===== src/rtl/pu_mult_pkg.sv =====
// pu_mult_pkg: shared widths, attribute index and operand select encoding for pu_mult.
package pu_mult_pkg;
  localparam int DATA_WIDTH_DEF = 32;
  localparam int ATTR_WIDTH_DEF = 4;
  localparam int INVALID_IDX = 0;
  typedef enum logic {
    SEL_A = 1'b0,
    SEL_B = 1'b1
  } sel_e;
endpackage


===== src/rtl/pu_mult_mult_core.sv =====
// mult_core: combinational signed W x W multiplier with full 2W-bit product.
module mult_core #(
  parameter int W = 32
) (
  input  logic signed [W-1:0]   a_i,
  input  logic signed [W-1:0]   b_i,
  output logic signed [2*W-1:0] p_o
);
  assign p_o = a_i * b_i;
endmodule


===== src/rtl/pu_mult.sv =====
// pu_mult: signed multiplier processing unit with OR-combinable bus outputs.
// Define PU_MULT_OVERFLOW_EN to flag truncating products as invalid.
module pu_mult
  import pu_mult_pkg::*;
#(
  parameter int DATA_WIDTH = DATA_WIDTH_DEF,
  parameter int ATTR_WIDTH = ATTR_WIDTH_DEF,
  parameter int INVALID = INVALID_IDX
) (
  input  logic                  clk,
  input  logic                  rst,
  input  logic                  signal_wr,
  input  logic                  signal_sel,
  input  logic [DATA_WIDTH-1:0] data_in,
  input  logic [ATTR_WIDTH-1:0] attr_in,
  input  logic                  signal_oe,
  output logic [DATA_WIDTH-1:0] data_out,
  output logic [ATTR_WIDTH-1:0] attr_out
);
  logic [DATA_WIDTH-1:0] a_q, a_d, b_q, b_d, prod_q, prod_d;
  logic [ATTR_WIDTH-1:0] attr_a_q, attr_a_d, attr_b_q, attr_b_d, rattr_q, rattr_d;
  logic start_q, start_d, wr_a, wr_b, ovf;
  logic signed [2*DATA_WIDTH-1:0] p;
  logic [DATA_WIDTH:0] p_hi;

  mult_core #(.W(DATA_WIDTH)) u_core (
    .a_i(a_q),
    .b_i(b_q),
    .p_o(p)
  );

  assign p_hi = p[2*DATA_WIDTH-1:DATA_WIDTH-1];
  // Product fits in DATA_WIDTH signed bits only when the top DATA_WIDTH+1 bits are a pure sign extension.
`ifdef PU_MULT_OVERFLOW_EN
  assign ovf = !((&p_hi) || !(|p_hi));
`else
  assign ovf = 1'b0;
`endif

  always_comb begin
    wr_a = signal_wr && sel_e'(signal_sel) == SEL_A;
    wr_b = signal_wr && sel_e'(signal_sel) == SEL_B;
    a_d = wr_a ? data_in : a_q;
    attr_a_d = wr_a ? attr_in : attr_a_q;
    b_d = wr_b ? data_in : b_q;
    attr_b_d = wr_b ? attr_in : attr_b_q;
    start_d = wr_b;
    prod_d = start_q ? p[DATA_WIDTH-1:0] : prod_q;
    rattr_d = rattr_q;
    if (start_q) begin
      rattr_d = '0;
      rattr_d[INVALID] = attr_a_q[INVALID] | attr_b_q[INVALID] | ovf;
    end
  end

  always_ff @(posedge clk) begin
    if (rst) begin
      a_q <= '0;
      b_q <= '0;
      attr_a_q <= '0;
      attr_b_q <= '0;
      prod_q <= '0;
      rattr_q <= '0;
      start_q <= 1'b0;
    end else begin
      a_q <= a_d;
      b_q <= b_d;
      attr_a_q <= attr_a_d;
      attr_b_q <= attr_b_d;
      prod_q <= prod_d;
      rattr_q <= rattr_d;
      start_q <= start_d;
    end
  end

  assign data_out = signal_oe ? prod_q : '0;
  assign attr_out = signal_oe ? rattr_q : '0;
endmodule


===== config.mk =====
export PLATFORM = ihp-sg13g2
export DESIGN_NAME = pu_mult
export DESIGN_NICKNAME = d
export VERILOG_FILES = /design/src/rtl/pu_mult_pkg.sv /design/src/rtl/pu_mult_mult_core.sv /design/src/rtl/pu_mult.sv
export SDC_FILE = /design/constraint.sdc
export NUM_CORES = 1
export LEC_CHECK = 0
export BUFFER_PORTS_ARGS = -buffer_cell sg13g2_buf_4
export CAP_MARGIN = 25
export CELL_PAD_IN_SITES_DETAIL_PLACEMENT = 0
export CELL_PAD_IN_SITES_GLOBAL_PLACEMENT = 1
export CORE_MARGIN = 22
export CORE_UTILIZATION = 45
export CTS_BUF_LIST = sg13g2_buf_4 sg13g2_buf_8
export DETAILED_ROUTE_END_ITERATION = 8
export HOLD_SLACK_MARGIN = 0.15
export PLACE_DENSITY_LB_ADDON = 0.1
export SLEW_MARGIN = 20
export SYNTH_ARGS = -nofsm -noshare
export SYNTH_HDL_FRONTEND = slang
export SYNTH_SLANG_ARGS = --single-unit

===== constraint.sdc =====
create_clock -name clk -period 5 [get_ports clk]
set_input_delay 0.75 -clock clk [delete_from_list [all_inputs] [get_ports clk]]
set_output_delay 0.75 -clock clk [all_outputs]
set_load 0.02 [all_outputs]

[Word-level counts from Yosys, hierarchy flattened]
Index checks and enable logic that the tools add are counted.
Operators by class
  multiply operators: 1
  reduce and logical (&&, ||, !) cells: 2
  bitwise gates (word level): 2
  muxes and demuxes: 2
Operator list (number)
  32-bit by 32-bit multiplier with 32-bit output: 1
  32-bit two-way mux: 1
  1-bit logical AND: 2
  1-bit two-way mux: 1
  1-bit NOT: 1
  1-bit OR: 1
Word-level totals
  register bits after elaboration: 100
  output and inout port bits: 36
  input port bits: 41
  logic and storage cells: 14

[Depth between registers and ports, before layout]
Gate-level depths: netlist of run 1.
  depth in word-level cells: 2
  mapped depth: 38
  gate-level depth less buffers: 29

[By module]
From an unflattened synthesis of run 1, not the netlist that was laid out.
Unflattened totals
  cell total of the unflattened synthesis: 9926
  area total of the unflattened synthesis: 107319.4 um^2
Modules (own cells, without submodules)
  mult_core: instances 1, area each 98479.6 um^2, sequential area each 0.0 um^2, cells each 9487
  pu_mult: instances 1, area each 8839.8 um^2, sequential area each 4898.9 um^2, cells each 439

[Worst setup path before layout of run 1]
Ideal clock, no wire load.
  path type: reg-to-reg
  start point: register b_q[4]
  end point: register prod_q[31]
  data required time: 4.878 ns
  library setup time: 0.122 ns
  arrival: 4.239 ns
  slack: 0.639 ns
  buffers on the path: 5
  stages on the path, launching flop included: 35
  period minus slack after synthesis: 4.361 ns
  cells stage by stage: dfrbpq_1 buf_16 buf_16 nand4_1 o21ai_1 xnor2_1 xor2_1 xnor2_1 xor2_1 mux2_1 or4_1 or4_1 buf_1 nand3_1 nand4_1 buf_2 and4_1 or4_1 a21oi_1 nor4_2 o21ai_1 buf_4 a21oi_2 o21ai_1 nand4_1 a221oi_1 o21ai_1 a221oi_1 o21ai_1 a221oi_1 o21ai_1 a21oi_1 a21oi_2 xnor2_1 a21oi_2
Between the ends
  longest elaborated chain between the ends: 1
Ends and longest elaborated chain
  from (decl): line pu_mult.sv:20  | logic [DATA_WIDTH-1:0] a_q, a_d, b_q, b_d, prod_q, prod_d;
  from (signal assigned): line pu_mult.sv:59  | b_q <= '0;
  from (signal assigned): line pu_mult.sv:67  | b_q <= b_d;
  32-bit by 32-bit multiplier with 32-bit output: line pu_mult_mult_core.sv:9  | assign p_o = a_i * b_i;
  to (signal assigned): line pu_mult.sv:70  | prod_q <= prod_d;
  to (decl): line pu_mult.sv:20
Every way passes these cells.
A chain may end at the register's enable or synchronous reset.

[Worst setup path in the final report of run 1]
  start point: register a_q[3]
  end point: register prod_q[31]
Between the ends
  longest elaborated chain between the ends: 1
Ends and longest elaborated chain
  from (decl): line pu_mult.sv:20
  from (signal assigned): line pu_mult.sv:58  | a_q <= '0;
  from (signal assigned): line pu_mult.sv:66  | a_q <= a_d;
  32-bit by 32-bit multiplier with 32-bit output: line pu_mult_mult_core.sv:9
Every way passes these cells.

==> impl_metrics.sql, run 1 <==
INSERT INTO impl_metrics (metric_group, metric, value, unit) VALUES
('run_status', 'run_status', 'complete, but fails checks', ''),
('run_status', 'failed_checks', 'max-fanout violations', ''),
('cts', 'h_tree_levels', '4', ''),
('layout', 'drive_gt1_share', '5.33', '%'),
('flow_run', 'timing.max_cap.violations', '0', ''),
('global_routing', 'number_of_global_route_vias_before_repair', '26719', ''),
('worst_hold_path', 'hold_path_class', 'reg -> reg', ''),
('power', 'total_leakage_power', '3270', 'nW'),
('global_routing', 'initial_antenna_violation_count', '0', ''),
('place', 'dp.final_hpwl', '96.8', 'mm'),
('synth', 'ys_warn_count', '1', ''),
('layout', 'final_net_count', '4932', ''),
('drt', 'viasPerCell', '5.56', ''),
('sta', 'setup_repair_after_global_routing_missed_its_margin', 'yes', ''),
('critical_path', 'critical_path.endpoint_type', 'register', ''),
('sta', 'number_of_max_fanout_violations_in_the_final_report', '1', ''),
('critical_path', 'slowest_stage', 'o21ai_1', ''),
('floorplan', 'die_height', '366', 'µm'),
('synth', 'synth_top_flop_cell', 'dfrbpq_1', ''),
('power', 'totalPowerFinal', '2.45', 'mW'),
('synth', 'yosys_register_bits', '100', ''),
('drt', 'dr_wl_metal3', '54.7', 'mm'),
('synth', 'syn_avg_cell_area', '11.0', 'µm²'),
('synth', 'synthCells', '4224', ''),
('drt', 'detailed_router_s_first_iteration_violation_count', '1204', ''),
('floorplan', 'die_area', '0.134', 'mm²'),
('critical_path', 'cp-endpoint', 'prod_q[31]$_SDFFE_PP0P_', ''),
('sta', 'final_max_slew_viol_count', '0', ''),
('sta', 'worst_slew_pin_slew', '0.434', 'ns'),
('global_routing', 'grt_start_max_net_pins', '17', ''),
('sta', 'timing.final.crit_period', '4.89', 'ns'),
('drt', 'wl_on_metal2', '54.7', 'mm'),
('floorplan', 'fp.coreArea', '0.102', 'mm²'),
('critical_path', 'path_max_fanout', '8', ''),
('drt', 'route.final.wire_length', '112', 'mm'),
('sta', 'report.final.setup_viol', '0', ''),
('drt', 'dr.pass1.iters', '5', ''),
('drt', 'routed_wire_length_per_instance', '22.9', 'µm'),
('layout', 'antenna_cells_inserted', '0', ''),
('cts', 'cts-root-buf', 'buf_8', ''),
('floorplan', 'chipWidth', '366', 'µm'),
('synth', 'netlist_area', '0.0466', 'mm²'),
('synth', 'part_of_the_yosys_area_used_for_sequential_elements', '10.5', '%'),
('global_routing', 'grt_overflow', '0', ''),
('global_routing', 'grt_first_pass_wirelength', '171', 'mm'),
('drt', 'vias', '27250', ''),
('cts', 'worst_skew_pair.late_latency', '0.27', 'ns'),
('critical_path', 'cp_common_cell', 'xnor2_1', ''),
('floorplan', 'pin_count', '77', ''),
('layout', 'post-route-util', '51.1', '%'),
('sta', 'fin_skew', '0.0115', 'ns'),
('critical_path', 'timing.critical_path.arrival', '5.03', 'ns'),
('power', 'power.density_cell_area', '47.2', 'mW/mm²'),
('drt', 'ant_nets', '0', ''),
('sta', 'clock.fmax', '204', 'MHz'),
('cts', 'cts_tree', 'done', ''),
('critical_path', 'slowest_stage_delay_cp', '0.22', 'ns'),
('place', 'place.port_buffers', '70', ''),
('critical_path', 'cpLargestDelayFamily', 'XOR/XNOR gates', ''),
('sta', 'relSlewSlack', '82.7', '%'),
('floorplan', 'num_tap_cells', '0', ''),
('synth', 'synth.lib_cells_used.distinct', '38', ''),
('sta', 'worst_hold_slack', '0.301', 'ns'),
('drt', 'drcViolationCount', '0', ''),
('critical_path', 'worstPathRequired', '5.14', 'ns'),
('cts', 'clock_sink_count', '100', ''),
('global_routing', 'grt_util_all_layers', '10.9', '%'),
('sta', 'fin_crit_sh', '97.8', '%'),
('critical_path', 'classification_of_the_worst_setup_path', 'reg -> reg', ''),
('critical_path', 'critical_path.startpoint', 'a_q[3]$_SDFFE_PP0P_', ''),
('power', 'ir_worst_vdd', '7.42', 'mV');
-- timing repair --
| item | 4_1_cts | 5_1_grt |
|---|---|---|
| resized for setup | 5 | 58 |
| pin swaps | 11 | 80 |
| hold buffers | 0 | 0 |
| setup buffers | 6 | 31 |
| setup endpoints to repair | 1 | 7 |
| cloned | 0 | 0 |
-- routing by layer --
metal	vias to the layer above	share of wire, %	global-route usage, %
Metal1	14900	-	-
Metal4	8	2.2	0.115
Metal3	400	49	19.7
Metal2	11942	49	24.0
Metal5	-	0.059	0
-- cell usage after synthesis (48+ instances only) --
cell        n  share of area, %
a21o_1     74               2.0
nand3_1    87               1.7
xnor2_1   719                22
a21oi_1   292               5.7
a22oi_1    60               1.4
nand4_1    58               1.4
nor2b_1    56               1.1
buf_2      48              0.94
dfrbpq_1  100                11
inv_1      83              0.97
nand2_1   921                14
nor2_1    280               4.4
or2_1     131               2.6
and2_1    193               3.8
buf_1     253               3.9
nand2b_1   62               1.2
xor2_1    232               7.2
o21ai_1   348               6.8
-- worst min path at each step --
stage,from,end,cells past startpoint
after global placement,prod_q[22]$_SDFFE_PP0P_,prod_q[22]$_SDFFE_PP0P_,2
after global routing,prod_q[21]$_SDFFE_PP0P_,prod_q[21]$_SDFFE_PP0P_,2
after CTS,prod_q[21]$_SDFFE_PP0P_,prod_q[21]$_SDFFE_PP0P_,2
after detailed placement,prod_q[4]$_SDFFE_PP0P_,prod_q[4]$_SDFFE_PP0P_,2
final,attr_a_q[0]$_SDFFE_PP0P_,attr_a_q[0]$_SDFFE_PP0P_,2
after floorplan,a_q[31]$_SDFFE_PP0P_,a_q[31]$_SDFFE_PP0P_,2
-- cells by family after synthesis --
family / after synthesis / share of synthesized area [%]
flip-flops: 100 / 10.5
multiplexers: 18 / 0.705
AND/OR/NAND/NOR: 1895 / 33.1
XOR/XNOR: 951 / 29.7
buffers and inverters: 456 / 9.18
AO/OA/AOI/OAI: 802 / 16.8
other: 2 / 0.0312
-- power by group --
part | switching [mW] | internal (mW) | total [mW]
clock network | 0.253 | 0.256 | 0.511
registers | 0.0293 | 1.12 | 1.15
logic | 0.468 | 0.324 | 0.792
total | 0.750 | 1.70 | 2.45
-- layout make-up --
| type | instances | area, µm² |
|---|---|---|
| Fill cell | 6595 | 49900 |
| Multi-Input combinational cell | 3666 | 37400 |
| Timing Repair Buffer | 920 | 8050 |
| Sequential cell | 100 | 4900 |
| Tie cell | 103 | 748 |
| Inverter | 83 | 452 |
| Clock buffer | 17 | 401 |
| Clock inverter | 12 | 65.3 |
-- cell usage in the layout, fill, tap and decap left out, drive strengths merged --
master,Yosys,routed
nor2b,56,56
inv,83,95
tiehi,1,100
nor3,33,33
tielo,1,3
nor2,282,282
xnor2,719,719
nand2,922,922
nand3b,7,7
buf,373,937
nand3,87,87
dfrbpq,100,100
or4,6,6
mux2,18,18
nor4,13,13
or3,15,15
or2,131,131
xor2,232,232
nand4,58,58
a221oi,22,22
a22oi,60,60
a21o,74,74
and3,16,16
o21ai,348,348
a21oi,298,298
and2,193,193
nand2b,62,62
and4,14,14
-- sequential cells by signal (all words and copies together), names as in the netlist --
signal and cells:
start_q 1, a_q 32, attr_a_q 1, prod_q 32
attr_b_q 1, b_q 32, rattr_q 1
-- tightest hold or removal path: cells and delay by family, from the launching register on --
kind / cells / cell delay (ns)
AOI/OAI and AO/OA: 1 / 0.05
DFF: 1 / 0.18
and+or+nand+nor: 1 / 0.03
-- stage by stage --
| stage | setup TNS [ns] | worst slack [ns] | cells | cell area, µm² |
|---|---|---|---|---|
| 3_5_place_dp | -0.0130 | -0.0130 | 4835 | 51100 |
| 6_report | 0 | 0.109 | 4901 | 52100 |
| 5_1_grt | -0.764 | -0.302 | 4901 | 52100 |
| 2_1_floorplan | 0 | 0.639 | 4325 | 47300 |
| 3_3_place_gp | 0 | 0.0472 | 4835 | 51100 |
| 4_1_cts | 0 | 0.0205 | 4870 | 51600 |
No activity file was read; power rests on OpenSTA's default activity.
==> run 2, diff against run 1 <==
--- a/config.mk
+++ b/config.mk
@@ -10,7 +10,7 @@
 export CELL_PAD_IN_SITES_DETAIL_PLACEMENT = 0
 export CELL_PAD_IN_SITES_GLOBAL_PLACEMENT = 1
 export CORE_MARGIN = 22
-export CORE_UTILIZATION = 45
+export CORE_UTILIZATION = 51
 export CTS_BUF_LIST = sg13g2_buf_4 sg13g2_buf_8
 export DETAILED_ROUTE_END_ITERATION = 8
 export HOLD_SLACK_MARGIN = 0.15
@@ -19,3 +19,4 @@
 export SYNTH_ARGS = -nofsm -noshare
 export SYNTH_HDL_FRONTEND = slang
 export SYNTH_SLANG_ARGS = --single-unit
+export TNS_END_PERCENT = 30
==> impl_metrics.sql, run 2 (same netlist as run 1, synthesis figures left out) <==
INSERT INTO impl_metrics (metric_group, metric, value, unit) VALUES
('drt', 'ant_nets', '0', ''),
('sta', 'fin_crit_sh', '97.5', '%'),
('drt', 'detailed_router_s_first_iteration_violation_count', '1166', ''),
('floorplan', 'placementRows', '79', ''),
('layout', 'multi_input_comb_area', '0.0375', 'mm²'),
('cts', 'cts-root-buf', 'buf_8', ''),
('sta', 'worst_slew_pin_slew', '0.535', 'ns'),
('global_routing', 'grt_util_all_layers', '11.7', '%'),
('sta', 'number_of_max_fanout_violations_in_the_final_report', '1', ''),
('power', 'internal-power', '1.69', 'mW'),
('sta', 'relSlewSlack', '78.7', '%'),
('worst_hold_path', 'hold_path_class', 'reg -> reg', ''),
('layout', 'final_cell_count_no_fill', '4812', ''),
('drt', 'vias', '27082', ''),
('critical_path', 'slowest_stage', 'dfrbpq_2', ''),
('drt', 'wl_on_metal2', '55.0', 'mm'),
('critical_path', 'r2r_start', 'b_q[3]$_SDFFE_PP0P_', ''),
('critical_path', 'ff2ff_path_depth', '37', ''),
('cts', 'cts-buffers-inserted', '17', ''),
('place', 'place_congestion', '0.501', ''),
('sta', 'postLayoutSetupSlackWorst', '0.126', 'ns'),
('floorplan', 'fp.coreArea', '0.0902', 'mm²'),
('worst_hold_path', 'min_delay_worst_endpoint', 'prod_q[22]$_SDFFE_PP0P_', ''),
('drt', 'dr_wl_metal3', '51.6', 'mm'),
('power', 'power.density_cell_area', '47.5', 'mW/mm²'),
('layout', 'drive_gt1_share', '5.65', '%'),
('power', 'clockPowerShare', '20.5', '%'),
('layout', 'commonest_non_fill_non_tap_cell_in_the_layout', 'nand2_1', ''),
('flow_run', 'timing.max_cap.violations', '0', ''),
('global_routing', 'number_of_global_route_vias_before_repair', '26277', ''),
('critical_path', 'worstReg2RegEnd', 'prod_q[31]$_SDFFE_PP0P_', ''),
('critical_path', 'timing.critical_path.arrival', '5.02', 'ns'),
('layout', 'final_net_count', '4843', ''),
('critical_path', 'path_max_fanout', '6', ''),
('power', 'power_frac_comb', '31.9', '%'),
('layout', 'area.sequential', '0.00493', 'mm²'),
('global_routing', 'initial_antenna_violation_count', '0', ''),
('run_status', 'run_status', 'complete, but fails checks', ''),
('layout', 'antenna_cells_inserted', '0', ''),
('critical_path', 'worstPathRequired', '5.14', 'ns'),
('sta', 'timing.final.crit_period', '4.87', 'ns'),
('worst_hold_path', 'hold_path_depth', '2', ''),
('layout', 'top_regs', 'a_q: 32 flops, b_q: 32 flops, prod_q: 32 flops', ''),
('floorplan', 'chipWidth', '346', 'µm'),
('sta', 'report.final.setup_viol', '0', ''),
('cts', 'clk_transition_reported_paths', '0.03', 'ns'),
('sta', 'hold_viol_final', '0', ''),
('cts', 'cts_tree', 'done', ''),
('drt', 'drcViolationCount', '0', ''),
('global_routing', 'grt_first_pass_wirelength', '168', 'mm'),
('floorplan', 'die_area', '0.120', 'mm²'),
('critical_path', 'slowest_stage_delay_cp', '0.24', 'ns'),
('place', 'dp.final_hpwl', '93.8', 'mm'),
('drt', 'detailroute.wirelength.metal4', '2.84', 'mm'),
('cts', 'clk_path_buf_depth', '2', ''),
('sta', 'setup_repair_after_global_routing_missed_its_margin', 'yes', ''),
('worst_hold_path', 'timing.hold.worst.start', 'prod_q[22]$_SDFFE_PP0P_', ''),
('place', 'post-place-cells', '4730', ''),
('drt', 'dr.pass1.iters', '5', ''),
('floorplan', 'pin_count', '77', ''),
('layout', 'layout.cells.most_common_list', 'nand2_1, xnor2_1, buf_1', ''),
('global_routing', 'grt_overflow', '0', ''),
('place', 'place.port_buffers', '70', ''),
('critical_path', 'cp_startpoint_kind', 'register', ''),
('sta', 'clock.fmax', '205', 'MHz'),
('layout', 'fill_cells', '5620', ''),
('cts', 'h_tree_levels', '4', ''),
('critical_path', 'timing.reg2reg.setup_slack', '0.13', 'ns'),
('floorplan', 'initial_utilization', '51.6', '%'),
('drt', 'routed_wire_length_per_instance', '22.7', 'µm'),
('power', 'netSwitchingFraction', '30.3', '%'),
('critical_path', 'classification_of_the_worst_setup_path', 'reg -> reg', ''),
('run_status', 'failed_checks', 'max-fanout violations', ''),
('global_routing', 'grt_start_max_net_pins', '17', ''),
('power', 'switching_power', '0.736', 'mW'),
('drt', 'route.final.wire_length', '109', 'mm'),
('sta', 'fin_skew', '0.0120', 'ns'),
('power', 'total_leakage_power', '2590', 'nW'),
('layout', 'area_delta_synth_final', '10.0', '%'),
('power', 'seq_power_share', '47.5', '%'),
('power', 'ir_worst_vdd', '4.94', 'mV'),
('floorplan', 'die_height', '346', 'µm'),
('floorplan', 'num_tap_cells', '0', ''),
('cts', 'worst_skew_pair.late_latency', '0.27', 'ns'),
('critical_path', 'critical_path.endpoint_type', 'register', ''),
('drt', 'viasPerCell', '5.63', ''),
('sta', 'final_max_slew_viol_count', '0', ''),
('place', 'place_ws', '0.0224', 'ns'),
('cts', 'clock_sink_count', '100', ''),
('drt', 'highest-signal-layer', 'Metal5', '');
==> run 2: worst max-delay path: cells and delay by family, from the launching register on <==
kind	cells	cell delay, ns
simple gates	6	0.71
buf+inv	8	0.95
compound gates	15	1.61
xor+xnor	8	1.21
flops	1	0.24
==> run 2: layer usage <==
metal	vias to the layer above	global-route usage, %
Metal4	4	0.0281
Metal5	-	0.0141
Metal1	14719	-
Metal2	11959	27.0
Metal3	400	20.4
==> run 2: how the worst max path moves through the flow <==
stage / slack, ns / cells after the start / endpoint / startpoint
5_1_grt: -0.24 / 37 / prod_q[31]$_SDFFE_PP0P_ / b_q[3]$_SDFFE_PP0P_
3_5_place_dp: 0.02 / 36 / prod_q[31]$_SDFFE_PP0P_ / b_q[3]$_SDFFE_PP0P_
4_1_cts: 0.02 / 35 / prod_q[31]$_SDFFE_PP0P_ / b_q[3]$_SDFFE_PP0P_
6_report: 0.13 / 37 / prod_q[31]$_SDFFE_PP0P_ / b_q[3]$_SDFFE_PP0P_
3_3_place_gp: 0.06 / 33 / prod_q[31]$_SDFFE_PP0P_ / b_q[1]$_SDFFE_PP0P_
2_1_floorplan: 0.64 / 34 / prod_q[31]$_SDFFE_PP0P_ / b_q[4]$_SDFFE_PP0P_
==> run 2: stage by stage <==
step                      power [mW]  area (µm²)  setup TNS, ns  hold slack (ns)  utilization (%)
after global placement          1.92       50100              0            0.289             55.5
after global routing            2.56       51200         -0.649            0.317             56.8
after detailed placement        1.93       50100              0            0.294             55.5
after floorplan                 1.71       47300              0            0.278                -
final                           2.43       51200              0            0.299             56.8
after CTS                       2.43       50500              0            0.305             56.1
==> run 2: what timing repair did <==
action,in CTS,in global routing
hold endpoints to repair,0,0
hold buffers,0,0
pin swaps,3,93
gates resized for setup,2,79
setup buffers,2,51
endpoints found under the setup margin,1,6
==> run 2: final cells by class <==
type	instances	share of cell area, %
clock buffers	17	0.783
clock inverters	12	0.128
inverters	83	0.882
multi-input cells	3666	73.2
flip-flops and latches	100	9.63
tie cells	103	1.46
repair buffers	831	13.9
==> run 2: power groups by stage <==
stage / combinational [mW] / clock, mW / sequential, mW
6_report: 0.777 / 0.500 / 1.16
5_1_grt: 0.858 / 0.543 / 1.16
4_1_cts: 0.763 / 0.509 / 1.15
3_5_place_dp: 0.760 / 0 / 1.17
3_3_place_gp: 0.751 / 0 / 1.17
2_1_floorplan: 0.568 / 0 / 1.14
==> run 3, diff against run 2 <==
--- a/config.mk
+++ b/config.mk
@@ -14,7 +14,7 @@
 export CTS_BUF_LIST = sg13g2_buf_4 sg13g2_buf_8
 export DETAILED_ROUTE_END_ITERATION = 8
 export HOLD_SLACK_MARGIN = 0.15
-export PLACE_DENSITY_LB_ADDON = 0.1
+export PLACE_DENSITY = 0.91
 export SLEW_MARGIN = 20
 export SYNTH_ARGS = -nofsm -noshare
 export SYNTH_HDL_FRONTEND = slang
==> impl_metrics.sql, run 3 (same netlist as run 1, synthesis figures left out) <==
INSERT INTO impl_metrics (metric_group, metric, value, unit) VALUES
('run_status', 'run_status', 'complete, but fails checks', ''),
('run_status', 'failed_checks', 'max-fanout violations, negative setup slack', ''),
('floorplan', 'pin_count', '77', ''),
('global_routing', 'initial_antenna_violation_count', '0', ''),
('critical_path', 'worstPathRequired', '5.14', 'ns'),
('layout', 'post-route-util', '57.3', '%'),
('layout', 'layout.cells.most_common_list', 'nand2_1, xnor2_1, buf_1', ''),
('global_routing', 'number_of_global_route_vias_before_repair', '26594', ''),
('drt', 'drcViolationCount', '0', ''),
('global_routing', 'grt_overflow', '0', ''),
('cts', 'cts-root-buf', 'buf_8', ''),
('sta', 'relSlewSlack', '84.9', '%'),
('global_routing', 'grt_first_pass_wirelength', '166', 'mm'),
('drt', 'route.final.wire_length', '106', 'mm'),
('sta', 'setup_repair_after_global_routing_missed_its_margin', 'yes', ''),
('floorplan', 'num_tap_cells', '0', ''),
('power', 'totalPowerFinal', '2.44', 'mW'),
('place', 'place.port_buffers', '70', ''),
('sta', 'timing.final.crit_period', '5.00', 'ns'),
('sta', 'clock.fmax', '200', 'MHz'),
('critical_path', 'cpLargestDelayFamily', 'compound AO/OA/AOI/OAI gates', ''),
('critical_path', 'path_max_fanout', '5', ''),
('power', 'total_leakage_power', '2580', 'nW'),
('layout', 'area_delta_synth_final', '11.1', '%'),
('sta', 'report.final.setup_viol', '1', ''),
('critical_path', 'critical_path.startpoint', 'b_q[4]$_SDFFE_PP0P_', ''),
('layout', 'top_regs', 'a_q: 32 flops, b_q: 32 flops, prod_q: 32 flops', ''),
('drt', 'viasPerCell', '5.68', ''),
('sta', 'worst_slew_pin_slew', '0.379', 'ns'),
('sta', 'postLayoutSetupSlackWorst', '-0.00495', 'ns'),
('place', 'dp.final_hpwl', '89.9', 'mm'),
('power', 'ir_worst_vdd', '2.64', 'mV'),
('layout', 'final_net_count', '4921', ''),
('layout', 'drive_gt1_share', '5.11', '%'),
('cts', 'hold_buffers', '0', ''),
('critical_path', 'cp_common_cell', 'buf_2', ''),
('cts', 'worst_skew_pair.late_latency', '0.26', 'ns'),
('worst_hold_path', 'hold_path_class', 'reg -> reg', ''),
('layout', 'fill_cells', '5524', ''),
('place', 'place_ws', '-0.201', 'ns'),
('drt', 'detailed_router_s_first_iteration_violation_count', '1349', ''),
('floorplan', 'chipWidth', '346', 'µm'),
('critical_path', 'critical_path.endpoint_type', 'register', ''),
('critical_path', 'timing.critical_path.buf_inv', '8', ''),
('cts', 'cts_tree', 'done', ''),
('sta', 'fin_crit_sh', '100', '%'),
('floorplan', 'initial_utilization', '51.6', '%'),
('global_routing', 'grt_start_max_net_pins', '17', ''),
('cts', 'clk_path_buf_depth', '2', ''),
('critical_path', 'classification_of_the_worst_setup_path', 'reg -> reg', ''),
('floorplan', 'placementRows', '79', ''),
('drt', 'vias', '27793', ''),
('cts', 'clock_sink_count', '100', ''),
('drt', 'dr.pass1.iters', '5', ''),
('sta', 'hold_viol_final', '0', ''),
('place', 'place_congestion', '0.518', ''),
('floorplan', 'die_height', '346', 'µm'),
('cts', 'cts-buffers-inserted', '17', ''),
('layout', 'multi_input_comb_area', '0.0374', 'mm²'),
('critical_path', 'r2r_start', 'b_q[4]$_SDFFE_PP0P_', ''),
('floorplan', 'fp.coreArea', '0.0902', 'mm²'),
('sta', 'fin_skew', '0.0176', 'ns'),
('layout', 'commonest_non_fill_non_tap_cell_in_the_layout', 'nand2_1', ''),
('drt', 'ant_nets', '0', ''),
('layout', 'fin_area', '0.0517', 'mm²'),
('worst_hold_path', 'timing.hold.worst.start', 'b_q[25]$_SDFFE_PP0P_', ''),
('power', 'power.density_cell_area', '47.3', 'mW/mm²'),
('critical_path', 'slowest_stage_delay_cp', '0.22', 'ns'),
('cts', 'clk_transition_reported_paths', '0.05', 'ns'),
('critical_path', 'timing.critical_path.arrival', '5.15', 'ns'),
('place', 'detailed_place.area', '0.0506', 'mm²'),
('flow_run', 'timing.max_cap.violations', '0', ''),
('global_routing', 'grt_util_all_layers', '11.3', '%'),
('sta', 'number_of_max_fanout_violations_in_the_final_report', '1', ''),
('sta', 'worst_hold_slack', '0.296', 'ns'),
('drt', 'routed_wire_length_per_instance', '21.7', 'µm'),
('layout', 'area.sequential', '0.00491', 'mm²'),
('cts', 'h_tree_levels', '4', ''),
('sta', 'final_max_slew_viol_count', '0', ''),
('critical_path', 'cp_startpoint_kind', 'register', ''),
('critical_path', 'slowest_stage', 'dfrbpq_2', ''),
('floorplan', 'die_area', '0.120', 'mm²');
## run 3: cell count changes in the layout (fill, tap and decap cells not counted), moves of 3 or more
cell / delta
a21oi_1: +3
a21oi_2: -3
dfrbpq_2: -11
dfrbpq_1: +11
nor3_1: +3
buf_1: +80
nor3_2: -3
nor2_2: -3
nor2_1: +3
## run 3: timing repair
action / CTS / global route
cloned: 0 / 0
setup buffers: 23 / 29
setup endpoints to repair: 3 / 6
pin swaps: 37 / 64
gates resized for setup: 26 / 31
## run 3: layout make-up
cell class	count	share of cell area, %
Sequential cell	100	9.50
Clock buffer	17	0.776
Inverter	83	0.874
Timing Repair Buffer	909	14.9
Clock inverter	12	0.126
Multi-Input combinational cell	3666	72.4
Tie cell	103	1.45
Antenna cell	1	0.0105
## run 3: stage by stage
step                      setup TNS (ns)  std cells
after CTS                              0       4861
after floorplan                        0       4325
final                           -0.00495       4891
after global placement           -0.0814       4809
after global routing               -1.24       4890
after detailed placement          -0.326       4809
## run 3: final timing paths
| path | slack, ns | cells after the start | endpoint |
|---|---|---|---|
| max | -0.005 | 37 | prod_q[31]$_SDFFE_PP0P_ |
| min | 0.30 | 2 | b_q[25]$_SDFFE_PP0P_ |
| max reg2reg | -0.005 | 37 | prod_q[31]$_SDFFE_PP0P_ |
| min reg2reg | 0.30 | 2 | b_q[25]$_SDFFE_PP0P_ |
## run 3: power breakdown
group / internal, mW / switching [mW] / total, mW
logic: 0.316 / 0.461 / 0.778
clock network: 0.256 / 0.256 / 0.514
registers: 1.12 / 0.0283 / 1.15
## run 3: worst register-to-register path: cells and delay by family, from the launching register on
| kind | cells | stage delay, ns |
|---|---|---|
| and+or+nand+nor | 7 | 0.90 |
| DFF | 1 | 0.22 |
| AOI/OAI and AO/OA | 18 | 2.19 |
| xor gates and xnor gates | 4 | 0.73 |
| buffers and inverters | 8 | 0.88 |
## run 3: layer usage
| metal | vias to the layer above | wire length, µm | GRT usage (%) | part of all wire, % |
|---|---|---|---|---|
| Metal1 | 14865 | - | - | - |
| Metal2 | 12197 | 53000 | 27.0 | 50 |
| Metal3 | 718 | 47500 | 18.9 | 45 |
| Metal4 | 13 | 5670 | 0.193 | 5.3 |
| Metal5 | - | 144 | 0 | 0.14 |
